## config.mk

```make
export PLATFORM = ihp-sg13g2
export DESIGN_NAME = pid_ref_sequencer
export DESIGN_NICKNAME = d
export VERILOG_FILES = /design/src/rtl/pid_ctrl_pkg.sv /design/src/rtl/ov_debounce.sv /design/src/rtl/pid_ref_sequencer.sv
export SDC_FILE = /design/constraint.sdc
export NUM_CORES = 1
export LEC_CHECK = 0
export ABC_AREA = 1
export ABC_CLOCK_PERIOD_IN_PS = 5050
export BUFFER_PORTS_ARGS = -buffer_cell sg13g2_buf_4
export CAP_MARGIN = 15
export CORE_ASPECT_RATIO = 0.8
export CORE_UTILIZATION = 45
export CTS_BUF_LIST = sg13g2_buf_4 sg13g2_buf_8
export CTS_CLUSTER_DIAMETER = 150
export CTS_CLUSTER_SIZE = 6
export DETAILED_ROUTE_END_ITERATION = 16
export GPL_ROUTABILITY_DRIVEN = 1
export PLACE_DENSITY = 0.66
export SLEW_MARGIN = 5
export SYNTH_ARGS = -nofsm -noshare
export SYNTH_HDL_FRONTEND = slang
export SYNTH_HIERARCHICAL = 1
export SYNTH_SLANG_ARGS = --single-unit
```

## constraint.sdc

```tcl
create_clock -name clk -period 5.05 [get_ports clk]
set_clock_uncertainty 0.05 [all_clocks]
set_input_delay 0.2525 -clock clk [delete_from_list [all_inputs] [get_ports clk]]
set_output_delay 0.2525 -clock clk [all_outputs]
set_load 0.02 [all_outputs]
```

## src/rtl/pid_ctrl_pkg.sv

```systemverilog
// Shared definitions for the digital PID control loop.
//   - Q_W            : width of the signed reference/ADC code format
//   - seq_state_e    : sequencer state encoding (also exported on the debug port)
//   - *_DEF          : default sequencer constants shared with the PID datapath
//   - sat10()        : clamp an 11-bit signed intermediate into the 10-bit code range
package pid_ctrl_pkg;

  localparam int Q_W = 10;

  typedef enum logic [2:0] {
    ST_IDLE      = 3'd0,
    ST_SOFTSTART = 3'd1,
    ST_REGULATE  = 3'd2,
    ST_FAULT     = 3'd3
  } seq_state_e;

  localparam logic signed [Q_W-1:0] RAMP_STEP_DEF = 10'sd2;
  localparam int                    N_TRAN_DEF    = 100;
  localparam logic signed [Q_W-1:0] OV_LIMIT_DEF  = 10'sd400;
  localparam int                    OV_COUNT_DEF  = 4;

  function automatic logic signed [Q_W-1:0] sat10(input logic signed [Q_W:0] x);
    if (x > 11'sd511) begin
      return {1'b0, {(Q_W-1){1'b1}}};
    end else if (x < -11'sd512) begin
      return {1'b1, {(Q_W-1){1'b0}}};
    end else begin
      return x[Q_W-1:0];
    end
  endfunction

endpackage

```

## src/rtl/ov_debounce.sv

```systemverilog
// Over-voltage debounce: counts consecutive switching periods in which the
// sampled output exceeds OV_LIMIT and emits a single-cycle ov_trip on the
// sw_tick that makes the run reach OV_COUNT.
// Ports:
//   clk, rst  : clock, asynchronous active-high reset
//   clr       : hold counter at zero (driven by the sequencer outside run states)
//   sw_tick   : one-clk pulse per switching period
//   n_out     : signed sampled output voltage code
//   ov_trip   : combinational trip pulse, valid in the sw_tick cycle
module ov_debounce
  import pid_ctrl_pkg::*;
#(
  parameter logic signed [Q_W-1:0] OV_LIMIT = OV_LIMIT_DEF,
  parameter int                    OV_COUNT = OV_COUNT_DEF
) (
  input  logic                  clk,
  input  logic                  rst,
  input  logic                  clr,
  input  logic                  sw_tick,
  input  logic signed [Q_W-1:0] n_out,
  output logic                  ov_trip
);

  logic [3:0] cnt_q;
  logic [3:0] cnt_d;
  logic       over;

  always_comb begin
    over    = (n_out > OV_LIMIT);
    cnt_d   = cnt_q;
    ov_trip = 1'b0;
    if (clr) begin
      cnt_d = '0;
    end else if (sw_tick) begin
      if (over) begin
        // The tick that completes the run trips and restarts the count.
        if (cnt_q == 4'(OV_COUNT - 1)) begin
          ov_trip = 1'b1;
          cnt_d   = '0;
        end else begin
          cnt_d = cnt_q + 4'd1;
        end
      end else begin
        cnt_d = '0;
      end
    end
  end

  always_ff @(posedge clk or posedge rst) begin
    if (rst) begin
      cnt_q <= '0;
    end else begin
      cnt_q <= cnt_d;
    end
  end

endmodule

```

## src/rtl/pid_ref_sequencer.sv

```systemverilog
// PID loop sequencer: soft-starts the reference from 0 to n_ref_nom, then
// runs periodic load/reference transients, and shuts the DPWM down on
// sustained over-voltage.
// Ports:
//   clk, rst    : clock, asynchronous active-high reset
//   sw_tick     : one-clk pulse per switching period
//   enable      : converter run request (level)
//   tran_type   : 0 = load transient, 1 = reference transient
//   n_ref_nom   : signed nominal reference code
//   delta_n_ref : signed reference step used by reference transients
//   n_out       : signed sampled output voltage code
//   n_ref       : signed reference to the PID error subtractor (registered)
//   q_load      : load-step switch drive (registered)
//   pwm_en      : DPWM gate enable (registered)
//   fault       : latched over-voltage flag (registered)
//   state       : current sequencer state (debug)
module pid_ref_sequencer
  import pid_ctrl_pkg::*;
#(
  parameter logic signed [Q_W-1:0] RAMP_STEP = RAMP_STEP_DEF,
  parameter int                    N_TRAN    = N_TRAN_DEF,
  parameter logic signed [Q_W-1:0] OV_LIMIT  = OV_LIMIT_DEF,
  parameter int                    OV_COUNT  = OV_COUNT_DEF
) (
  input  logic                  clk,
  input  logic                  rst,
  input  logic                  sw_tick,
  input  logic                  enable,
  input  logic                  tran_type,
  input  logic signed [Q_W-1:0] n_ref_nom,
  input  logic signed [Q_W-1:0] delta_n_ref,
  input  logic signed [Q_W-1:0] n_out,
  output logic signed [Q_W-1:0] n_ref,
  output logic                  q_load,
  output logic                  pwm_en,
  output logic                  fault,
  output logic [2:0]            state
);

  localparam int               CNT_W    = $clog2(N_TRAN);
  localparam logic [CNT_W-1:0] CNT_LAST = CNT_W'(N_TRAN - 1);
  localparam logic [CNT_W-1:0] CNT_HALF = CNT_W'(N_TRAN / 2);

  seq_state_e            state_q, state_d;
  logic signed [Q_W-1:0] n_ref_q, n_ref_d;
  logic                  q_load_q, q_load_d;
  logic                  pwm_en_q, pwm_en_d;
  logic                  fault_q, fault_d;
  logic [CNT_W-1:0]      per_cnt_q, per_cnt_d;

  logic                  run;
  logic                  ov_trip;
  logic signed [Q_W:0]   nom_ext;
  logic signed [Q_W:0]   ramp_sum;
  logic signed [Q_W:0]   tran_sum;
  logic [CNT_W-1:0]      per_cnt_nxt;
  logic                  tran_active;

  assign run = (state_q == ST_SOFTSTART) || (state_q == ST_REGULATE);

  ov_debounce #(
    .OV_LIMIT (OV_LIMIT),
    .OV_COUNT (OV_COUNT)
  ) u_ov_debounce (
    .clk     (clk),
    .rst     (rst),
    .clr     (!run),
    .sw_tick (sw_tick),
    .n_out   (n_out),
    .ov_trip (ov_trip)
  );

  always_comb begin
    // 11-bit intermediates so neither the ramp nor the transient sum can wrap.
    nom_ext  = {n_ref_nom[Q_W-1], n_ref_nom};
    ramp_sum = {n_ref_q[Q_W-1], n_ref_q} + {RAMP_STEP[Q_W-1], RAMP_STEP};
    tran_sum = nom_ext + {delta_n_ref[Q_W-1], delta_n_ref};

    per_cnt_nxt = per_cnt_q;
    if (sw_tick) begin
      per_cnt_nxt = (per_cnt_q == CNT_LAST) ? '0 : per_cnt_q + CNT_W'(1);
    end
    tran_active = (per_cnt_nxt > CNT_HALF);

    state_d   = state_q;
    n_ref_d   = n_ref_q;
    q_load_d  = q_load_q;
    pwm_en_d  = pwm_en_q;
    fault_d   = fault_q;
    per_cnt_d = per_cnt_q;

    case (state_q)
      ST_IDLE: begin
        n_ref_d   = '0;
        q_load_d  = 1'b0;
        pwm_en_d  = 1'b0;
        fault_d   = 1'b0;
        per_cnt_d = '0;
        if (enable) begin
          state_d  = ST_SOFTSTART;
          pwm_en_d = 1'b1;
        end
      end

      ST_SOFTSTART, ST_REGULATE: begin
        if (ov_trip) begin
          state_d   = ST_FAULT;
          n_ref_d   = '0;
          q_load_d  = 1'b0;
          pwm_en_d  = 1'b0;
          fault_d   = 1'b1;
          per_cnt_d = '0;
        end else if (!enable) begin
          state_d   = ST_IDLE;
          n_ref_d   = '0;
          q_load_d  = 1'b0;
          pwm_en_d  = 1'b0;
          per_cnt_d = '0;
        end else if (state_q == ST_SOFTSTART) begin
          // min(n_ref + step, nom); a non-positive nominal lands on the first tick.
          if (sw_tick) begin
            if (ramp_sum >= nom_ext) begin
              state_d   = ST_REGULATE;
              n_ref_d   = n_ref_nom;
              q_load_d  = 1'b0;
              per_cnt_d = '0;
            end else begin
              n_ref_d = ramp_sum[Q_W-1:0];
            end
          end
        end else begin
          // Outputs follow the counter value being written this cycle, and
          // tran_type / n_ref_nom are re-sampled every clock.
          per_cnt_d = per_cnt_nxt;
          q_load_d  = tran_active && !tran_type;
          n_ref_d   = (tran_active && tran_type) ? sat10(tran_sum) : n_ref_nom;
        end
      end

      ST_FAULT: begin
        n_ref_d   = '0;
        q_load_d  = 1'b0;
        pwm_en_d  = 1'b0;
        per_cnt_d = '0;
        if (!enable) begin
          state_d = ST_IDLE;
          fault_d = 1'b0;
        end
      end

      default: begin
        state_d   = ST_IDLE;
        n_ref_d   = '0;
        q_load_d  = 1'b0;
        pwm_en_d  = 1'b0;
        fault_d   = 1'b0;
        per_cnt_d = '0;
      end
    endcase
  end

  always_ff @(posedge clk or posedge rst) begin
    if (rst) begin
      state_q   <= ST_IDLE;
      n_ref_q   <= '0;
      q_load_q  <= 1'b0;
      pwm_en_q  <= 1'b0;
      fault_q   <= 1'b0;
      per_cnt_q <= '0;
    end else begin
      state_q   <= state_d;
      n_ref_q   <= n_ref_d;
      q_load_q  <= q_load_d;
      pwm_en_q  <= pwm_en_d;
      fault_q   <= fault_d;
      per_cnt_q <= per_cnt_d;
    end
  end

  assign n_ref  = n_ref_q;
  assign q_load = q_load_q;
  assign pwm_en = pwm_en_q;
  assign fault  = fault_q;
  assign state  = state_q;

endmodule

```

==> results of run 1 <==
==> per-stage QoR <==
| stage | worst slack [ns] | util (%) | power (W) | instance area, um^2 | cells |
|---|---|---|---|---|---|
| 2_1_floorplan | 3.30 | - | 0.000550 | 4310 | 381 |
| 4_1_cts | 3.01 | 56.6 | 0.000740 | 5130 | 444 |
| 5_1_grt | 2.75 | 56.6 | 0.000786 | 5130 | 444 |
| 3_5_place_dp | 3.03 | 55.7 | 0.000658 | 5050 | 437 |
| 3_3_place_gp | 3.05 | 55.7 | 0.000659 | 5050 | 437 |
| 6_report | 2.98 | 56.6 | 0.000739 | 5130 | 444 |
==> kinds of logic after synthesis <==
logic type                Yosys count
DFF                                26
other                               1
buffers and inverters              52
xor gates and xnor gates           22
AOI/OAI and AO/OA                  53
and+or+nand+nor                   227
==> state kept, by name, indices dropped and copies added, names as in the netlist <==
register             flops
state                    2
u_ov_debounce/cnt_q      4
fault                    1
n_ref                   10
q_load                   1
per_cnt_q                7
pwm_en                   1
==> routing by layer <==
layer	track usage (%)	up-vias	wire (um)
Metal5	0	-	0
Metal4	0	0	123
Metal3	12.1	27	4200
Metal2	14.6	1067	4080
Metal1	-	1345	-
==> power by group through the flow <==
| stage | Clock [W] | Sequential, W | Combinational [W] |
|---|---|---|---|
| after detailed placement | 0 | 0.000365 | 0.000293 |
| after global placement | 0 | 0.000365 | 0.000294 |
| after global routing | 0.0000919 | 0.000366 | 0.000328 |
| after floorplan | 0 | 0.000377 | 0.000173 |
| final | 0.0000845 | 0.000361 | 0.000294 |
| after CTS | 0.0000844 | 0.000361 | 0.000295 |
==> cell usage in the layout, fill, tap and decap left out, types with 5 or more instances in the layout <==
master / count
nand2_1: 133
buf_4: 54
inv_1: 44
dfrbpq_1: 26
a21oi_1: 24
nand3_1: 21
nor2_1: 17
o21ai_1: 16
nand2_2: 16
xor2_1: 12
nand2b_1: 12
buf_1: 12
xnor2_1: 10
nor2_2: 7
a22oi_1: 6
or2_1: 5
==> final cells by class <==
type | instances | area, um^2 | share of cell area, %
clock inverters | 2 | 10.9 | 0.212
tie cells | 1 | 7.26 | 0.141
flip-flops and latches | 26 | 1270 | 24.8
repair buffers | 61 | 798 | 15.6
multi-input cells | 302 | 2700 | 52.6
inverters | 47 | 269 | 5.23
clock buffers | 5 | 72.6 | 1.41
==> worst max-delay path by stage <==
stage                        start        to  slack (ns)  cells past startpoint
after floorplan           state[0]  n_ref[9]        3.30                     12
final                     n_ref[1]  n_ref[1]        2.98                     16
after CTS                 n_ref[1]  n_ref[1]        3.01                     16
after detailed placement  n_ref[1]  n_ref[1]        3.03                     16
after global placement     sw_tick  n_ref[7]        3.05                     20
after global routing      n_ref[1]  n_ref[1]        2.75                     16
==> worst max-delay path, cell delays in order, from the launching register on <==
cell	delay [ns]
dfrbpq_1	0.28
nand3_1	0.17
nor2_2	0.11
nand2_2	0.08
nor2_2	0.11
nand2_1	0.08
xnor2_1	0.13
inv_1	0.08
a21oi_1	0.09
nand2_2	0.11
nand2_2	0.07
buf_1	0.14
buf_1	0.17
a21oi_1	0.09
a21oi_1	0.08
nand2_1	0.08
nand2_1	0.04
==> metrics.md, run 1 <==
| Metric | Value |
|---|---|
| Hold_buf cts | 0 |
| Fin crit period | 2.07 ns |
| Leading area contributor after synthesis | dfrbpq_1 |
| Hold Crit Start | tran_type |
| Total power per unit cell area | 144 nW/um^2 |
| Most frequent cell after synthesis | nand2_1 |
| Congestion Overflow GR | 0 |
| Vias in the first global route | 2496 |
| Final setup vio count | 0 |
| Crit path arrival time | 2.09 ns |
| RSZ-0062 raised after global routing | no |
| Area growth, synth to finish | 19.2% |
| IO Pins | 51 |
| Largest net degree at the start of global routing | 9 |
| DIE AREA | 17700 um^2 |
| Final WL | 8400 um |
| Port-buffer cells | 49 |
| Slew @ Worst Pin | 0.251 ns |
| GR Util All Layers | 6.60% |
| GPL Wtd Cong | 0.488 |
| Xor and xnor area share after synthesis | 7.42% |
| Combinational power share | 39.7% |
| Worst r2r path cells | 16 |
| Simple-gate share of the synthesized area | 43.2% |
| Max-fanout violation count | 0 |
| FF-to-FF End | n_ref[1] |
| CTS tree | done |
| Drt first pass iters | 5 |
| Final TNS setup | 0 ns |
| First-pass GRT wire length | 14000 um |
| CTS Root Cell | buf_4 |
| Routed len/inst | 18.9 um |
| Worst skew pair latency | 0.20 ns |
| Synth Cell Area | 4310 um^2 |
| Synth top cells by count | 133 x nand2_1, 42 x inv_1, 26 x dfrbpq_1, 24 x a21oi_1, 21 x nand3_1 |
| Routed Antenna Nets | 0 |
| Peak VDD IR | 1.71 mV |
| Switch share | 33.3% |
| Synth top area cells | dfrbpq_1 30%, nand2_1 22%, inv_1 5.3% |
| H-tree Lvls | 2 |
| Fill cells | 571 |
| Die X-Extent | 144 um |
| Hold_ws | 0.221 ns |
| Num CTS Buffers | 5 |
| Endpoint type of the worst setup path | flip-flop |
| Number of synthesized register bits | 26 |
| Hold Violations, Final | 0 |
| Antenna Cells | 0 |
| Post-layout nets | 479 |
| Vias | 2439 |
| Longest Clk Path Bufs | 2 |
| Ys Warns | 4 |
| WP data required | 5.08 ns |
| HP Class | in -> reg |
| Hold path cells | 3 |
| CTS clock-pin slew for the worst setup and hold paths | 0.05 ns |
| Max-cap viol count | 0 |
| Mux contribution to synthesized area | 0% |
| R2R Path Start | n_ref[1] |
| Main combinational cell family by area after synthesis | simple AND/OR/NAND/NOR gates |
| Slew Limit Fails | 0 |
| Compound-Gate Fraction of Synth Area | 12.1% |
| Clock Power Share | 11.4% |
| Initial core utilization | 47.5% |
| Clock Sinks | 26 |
| Top cell type's share of synthesized area | 29.6% |
| Share of layout cells above drive strength 1 | 19.6% |
| CP startpoint kind | flip-flop |
| R2R Setup Slk | 2.98 ns |
| Core box area | 9060 um^2 |
| Postcts setup bufs | 0 |
| Vias/cell | 5.49 |
| Max FO, Critical Path | 8 |
| Worst Hold Path EP | q_load |
| Syn Nets | 416 |
| Num rows | 22 |
| Post-synthesis sequential area ratio | 29.6% |
| Post-CTS sizing | 0 |
| # Taps | 0 |
| Setup Crit Path Kind | reg -> reg |
| Average cell area after synthesis | 11.3 um^2 |
| Die H | 122 um |
| Outcome | finished clean |
| Seq pwr share | 48.8% |
| Initial antenna violation count | 0 |
| Fmax achieved | 484 MHz |
| Post-Synthesis Cells | 381 |
| P_sw | 0.000246 W |
| Drt first-iter violations | 101 |
| Ys flop type | dfrbpq_1 |
| HPWL after DPL | 7020 um |
| Cell-internal power | 0.000493 W |
| Count of cell types in the netlist | 29 |
| Slew HR | 90.0% |
| Final Cycle Share | 40.9% |
| Number of remaining DRC errors | 0 |
| Leak | 263 nW |
Note: power is estimated with default switching activity, not from simulation.
==> inputs of run 2 (changes only) <==
ABC_CLOCK_PERIOD_IN_PS = 1800   (was 5050)
PLACE_DENSITY = 0.68   (was 0.66)
clock period = 1.8 ns   (was 5.05 ns; I/O delays follow)
==> run 2 against run 1 <==
  * Cell area up 10%
  * Sequential share of layout area shrank 2.1 points
  * Utilization increased by 5.7 points
  * Clock power increased to 2.7 times the previous value
  * Non-clock buffer count increased by 42
  * Cell count is 9.5% higher
  * Worst setup slack got worse by 3.0 ns
  * Critical path depth is the same
  * Routed wire length grew 11%
  * Clock-buffer cell count did not move
  * Critical endpoint is now n_ref[5]
  * Highest routed layer unchanged
==> metrics.md, run 2 (synthesis results as in run 1) <==
| Metric | Value |
|---|---|
| Outcome | finished clean |
| Leak | 240 nW |
| Max-cap viol count | 0 |
| Vias | 2577 |
| Routed len/inst | 19.1 um |
| Most frequent cells in the layout | 116 x nand2_1, 54 x buf_4, 44 x buf_1 |
| Final Cycle Share | 99.3% |
| Drt first-iter violations | 84 |
| DIE AREA | 17700 um^2 |
| Most used cell, CP | nand2_2 |
| Worst Path Buf+Inv | 2 |
| H-tree Lvls | 2 |
| CTS Root Cell | buf_4 |
| Commonest non-fill, non-tap cell in the layout | nand2_1 |
| GR Util All Layers | 6.69% |
| Total power per unit cell area | 397 nW/um^2 |
| Num rows | 22 |
| Number of remaining DRC errors | 0 |
| Antenna Cells | 0 |
| Max-fanout violation count | 0 |
| Clock Sinks | 26 |
| Final setup vio count | 0 |
| Slew HR | 90.2% |
| Setup Crit Path Kind | reg -> reg |
| Slowest CP cell | dfrbpq_2 |
| Slew Limit Fails | 0 |
| Fmax achieved | 559 MHz |
| Fill cells | 536 |
| Congestion Overflow GR | 0 |
| Longest Clk Path Bufs | 2 |
| Hold Violations, Final | 0 |
| Core box area | 9060 um^2 |
| CP startpoint kind | flip-flop |
| Num CTS Buffers | 5 |
| Max FFs per register | 10 |
| Final WL | 9290 um |
| Placed Area | 5170 um^2 |
| Initial core utilization | 47.5% |
| CTS clock-pin slew for the worst setup and hold paths | 0.05 ns |
| Drt first pass iters | 4 |
| First-pass GRT wire length | 14200 um |
| Fin crit period | 1.79 ns |
| Port-buffer cells | 49 |
| Post-layout nets | 521 |
| HPWL after DPL | 7260 um |
| Slew @ Worst Pin | 0.246 ns |
| Routed Antenna Nets | 0 |
| Die H | 122 um |
| PnR worst setup slack | 0.0126 ns |
| Initial antenna violation count | 0 |
| WP data required | 1.83 ns |
| RSZ-0062 raised after global routing | yes |
| Hold_buf cts | 0 |
| HP Class | in -> reg |
| Multi-input combinational cell area | 2810 um^2 |
| Power after layout | 0.00224 W |
| Share of layout cells above drive strength 1 | 26.3% |
| Vias/cell | 5.30 |
| # Taps | 0 |
| Fin util | 62.3% |
| Worst path top cell family by delay | simple AND/OR/NAND/NOR gates |
| Register Area | 1280 um^2 |
| Final TNS setup | 0 ns |
| Die X-Extent | 144 um |
| Worst skew pair latency | 0.19 ns |
| Max FO, Critical Path | 7 |
| Cell breakdown of the critical path | nand3_1 > nor2_2 > nand2_2 > nor2_2 > nand2_2 > xnor2_1 > a22oi_1 > nand2_2 > nand2_2 > nand2_2 > buf_8 > buf_8 > or2_1 > a21oi_2 > nand2_1 > nand2_1 |
| Worst slack at placement | -0.00470 ns |
| Area growth, synth to finish | 31.1% |
| Max incr delay on CP | 0.21 ns |
| Peak VDD IR | 6.10 mV |
| Largest net degree at the start of global routing | 9 |
| Vias in the first global route | 2641 |
| CTS tree | done |
| Crit path arrival time | 1.82 ns |
| GPL Wtd Cong | 0.482 |
| Endpoint type of the worst setup path | flip-flop |
| IO Pins | 51 |
| Cell area after layout | 5650 um^2 |
[run 2: changes by cell type in the layout (fill, tap and decap cells not counted), sizes merged]
cell  delta
buf     +42
[run 2: worst paths after layout]
check	cells after the start	startpoint	slack [ns]	to
worst max-delay path	16	n_ref[3]	0.01	n_ref[5]
worst min-delay path	3	tran_type	0.05	q_load
worst max register to register	16	n_ref[3]	0.01	n_ref[5]
worst min register to register	2	q_load	0.25	q_load
max in group asynchronous	3	rst	1.28	n_ref[7]
min in group asynchronous	2	rst	0.11	u_ov_debounce/cnt_q[0]
[run 2: layout make-up]
type / count / share of cell area, %
multi-input cells: 302 / 49.7
flip-flops and latches: 26 / 22.7
repair buffers: 103 / 21.1
inverters: 47 / 4.85
clock buffers: 5 / 1.29
clock inverters: 2 / 0.193
tie cells: 1 / 0.129
[run 2: metal layers]
metal,vias to the layer above,track usage [%],wire length (um)
Metal1,1432,-,-
Metal2,1126,14.3,4720
Metal3,19,12.6,4490
Metal4,0,0,73
Metal5,-,0,0
[run 2: report_power, final]
group          internal (W)  total [W]  switching [W]
sequential         0.000934    0.00101      0.0000750
clock              0.000106   0.000231       0.000125
combinational      0.000448    0.00100       0.000555
[run 2: stage by stage]
step                instances  hold WS, ns
detailed placement        451        0.241
finish                    486       0.0521
global route              486       0.0456
global placement          451        0.240
floorplan                 381        0.168
CTS                       459       0.0478
[run 2: repair_timing]
item                                    4_1_cts  5_1_grt
gates cloned                                  0        0
endpoints found under the setup margin        3       20
pin swaps                                     1       26
setup buffers                                 1       27
gates resized for setup                       0       44
[run 2: worst reg2reg max path, stage by stage, from the launching register on]
cell and delay, ns:
dfrbpq_2 0.21, nand3_1 0.13, nor2_2 0.11, nand2_2 0.08, nor2_2 0.12, nand2_2 0.07
xnor2_1 0.11, a22oi_1 0.11, nand2_2 0.08, nand2_2 0.04, nand2_2 0.11, buf_8 0.12
buf_8 0.07, or2_1 0.11, a21oi_2 0.07, nand2_1 0.05, nand2_1 0.03
==> inputs of run 3 (changes only) <==
CAP_MARGIN = 20   (was 15)
CORE_MARGIN = 24   (was default)
==> run 3 against run 2 <==
  * Sequential power hardly changed
  * Flip-flop and latch count stayed put
  * Non-clock buffer count is 13 lower
  * Cell area is 1.3% lower
  * Register-to-register slack better by 0.03 ns
  * Hold slack better by 0.0059 ns
  * Power is 0.46% higher
  * Global-route usage is 0.82 points lower
  * Clock-buffer cell count stayed put
  * Combinational power hardly changed
  * Clock power hardly changed
  * Via count is 3.7% lower
  * Critical path type unchanged
  * Largest cell class unchanged
  * Largest power group unchanged
==> metrics.md, run 3 (synthesis results as in run 1) <==
| Metric | Value |
|---|---|
| Outcome | finished clean |
| Antenna Cells | 0 |
| Fin crit period | 1.76 ns |
| Vias/cell | 5.25 |
| Core box area | 9060 um^2 |
| Initial antenna violation count | 0 |
| Initial core utilization | 47.5% |
| Max-fanout violation count | 0 |
| IO Pins | 51 |
| Die H | 135 um |
| Clock Sinks | 26 |
| Fill cells | 530 |
| Peak VDD IR | 10.2 mV |
| Commonest non-fill, non-tap cell in the layout | nand2_1 |
| Dpl cells | 450 |
| CTS Root Cell | buf_4 |
| CTS tree | done |
| Hold_buf cts | 0 |
| Final cell count without fillers | 473 |
| Share of layout cells above drive strength 1 | 27.1% |
| Drt first pass iters | 4 |
| Number of remaining DRC errors | 0 |
| Drt first-iter violations | 134 |
| Max-cap viol count | 0 |
| # Taps | 0 |
| WP data required | 1.83 ns |
| Most frequent cells in the layout | 120 x nand2_1, 56 x buf_4, 43 x inv_1 |
| Post-layout nets | 508 |
| GR Util All Layers | 5.87% |
| Max FO, Critical Path | 6 |
| DIE AREA | 21300 um^2 |
| Cell area after layout | 5570 um^2 |
| Num rows | 22 |
| Routed len/inst | 20.0 um |
| Vias | 2481 |
| Worst skew pair latency | 0.19 ns |
| Largest net degree at the start of global routing | 9 |
| Longest Clk Path Bufs | 2 |
| Port-buffer cells | 49 |
| H-tree Lvls | 2 |
| CP startpoint kind | flip-flop |
| Total power per unit cell area | 404 nW/um^2 |
| RSZ-0062 raised after global routing | yes |
| Final TNS setup | 0 ns |
| CTS clock-pin slew for the worst setup and hold paths | 0.05 ns |
| Hold Violations, Final | 0 |
| Max FFs per register | 10 |
| Fmax achieved | 568 MHz |
| Die X-Extent | 157 um |
| Slew @ Worst Pin | 0.230 ns |
| Final Cycle Share | 97.9% |
| Vias in the first global route | 2640 |
| First-pass GRT wire length | 14600 um |
| Leak | 247 nW |
| Num CTS Buffers | 5 |
| Placed Area | 5170 um^2 |
| Congestion Overflow GR | 0 |
| Final setup vio count | 0 |
| HP Class | in -> reg |
| Worst slack at placement | -0.0883 ns |
| Endpoint type of the worst setup path | flip-flop |
| HPWL after DPL | 7650 um |
| Setup Crit Path Kind | reg -> reg |
| PnR worst setup slack | 0.0387 ns |
| Slew HR | 90.8% |
| Slew Limit Fails | 0 |
| Final WL | 9440 um |
| Routed Antenna Nets | 0 |
| Area growth, synth to finish | 29.4% |
| GPL Wtd Cong | 0.488 |
| Crit path arrival time | 1.79 ns |
-- run 3: cell types whose count changed in the layout (fill, tap and decap cells not counted), sizes merged --
cell  previous run  this run
buf            108        95
-- run 3: what timing repair did --
item	in CTS	in global routing
hold endpoints to repair	0	0
setup buffers	3	13
endpoints found under the setup margin	10	20
pin swaps	1	22
resized for setup	1	40
-- run 3: path summary, 6_finish.rpt --
check / slack [ns] / depth (start not counted) / to / start
max in group asynchronous: 1.07 / 4 / per_cnt_q[0] / rst
worst max-delay path: 0.04 / 16 / n_ref[5] / n_ref[1]
worst min register to register: 0.25 / 2 / per_cnt_q[1] / per_cnt_q[1]
worst max register to register: 0.04 / 16 / n_ref[5] / n_ref[1]
min in group asynchronous: 0.13 / 2 / u_ov_debounce/cnt_q[3] / rst
worst min-delay path: 0.06 / 3 / q_load / tran_type
-- run 3: routing by layer --
layer	vias up	routed length [um]	global-route usage, %
Metal4	0	54	0
Metal1	1401	-	-
Metal2	1064	4940	12.8
Metal3	16	4450	10.8
Metal5	-	0	0
-- run 3: stage by stage --
step	util [%]	hold WS [ns]	power [W]
2_1_floorplan	-	0.168	0.00154
3_3_place_gp	57.0	0.239	0.00188
3_5_place_dp	57.0	0.243	0.00188
4_1_cts	58.2	0.0501	0.00212
5_1_grt	61.5	0.0660	0.00239
6_report	61.5	0.0580	0.00225
-- run 3: cell type report --
| cell class | count | area (um^2) | area share, % |
|---|---|---|---|
| Multi-Input combinational cell | 302 | 2820 | 50.5 |
| Timing Repair Buffer | 90 | 1110 | 20.0 |
| Sequential cell | 26 | 1280 | 23.0 |
| Inverter | 47 | 270 | 4.85 |
| Clock buffer | 5 | 72.6 | 1.30 |
| Tie cell | 1 | 7.26 | 0.130 |
| Clock inverter | 2 | 10.9 | 0.195 |
-- run 3: where the power goes --
part,internal (W),switching [W]
Clock,0.000106,0.000125
Sequential,0.000935,0.0000790
Combinational,0.000447,0.000561
-- run 3: worst max-delay path, stage by stage, from the launching register on --
cell and delay (ns):
dfrbpq_2 0.22, nand3_1 0.16, nor2_2 0.12, xnor2_1 0.14
nand2b_1 0.10, nand3_1 0.08, nand2_1 0.06, nand2_2 0.06
nand2_2 0.04, nand2_2 0.05, nand2_2 0.04, nand2_2 0.11
buf_2 0.12, or2_1 0.12, a21oi_2 0.08, nand2_2 0.06
nand2_2 0.03
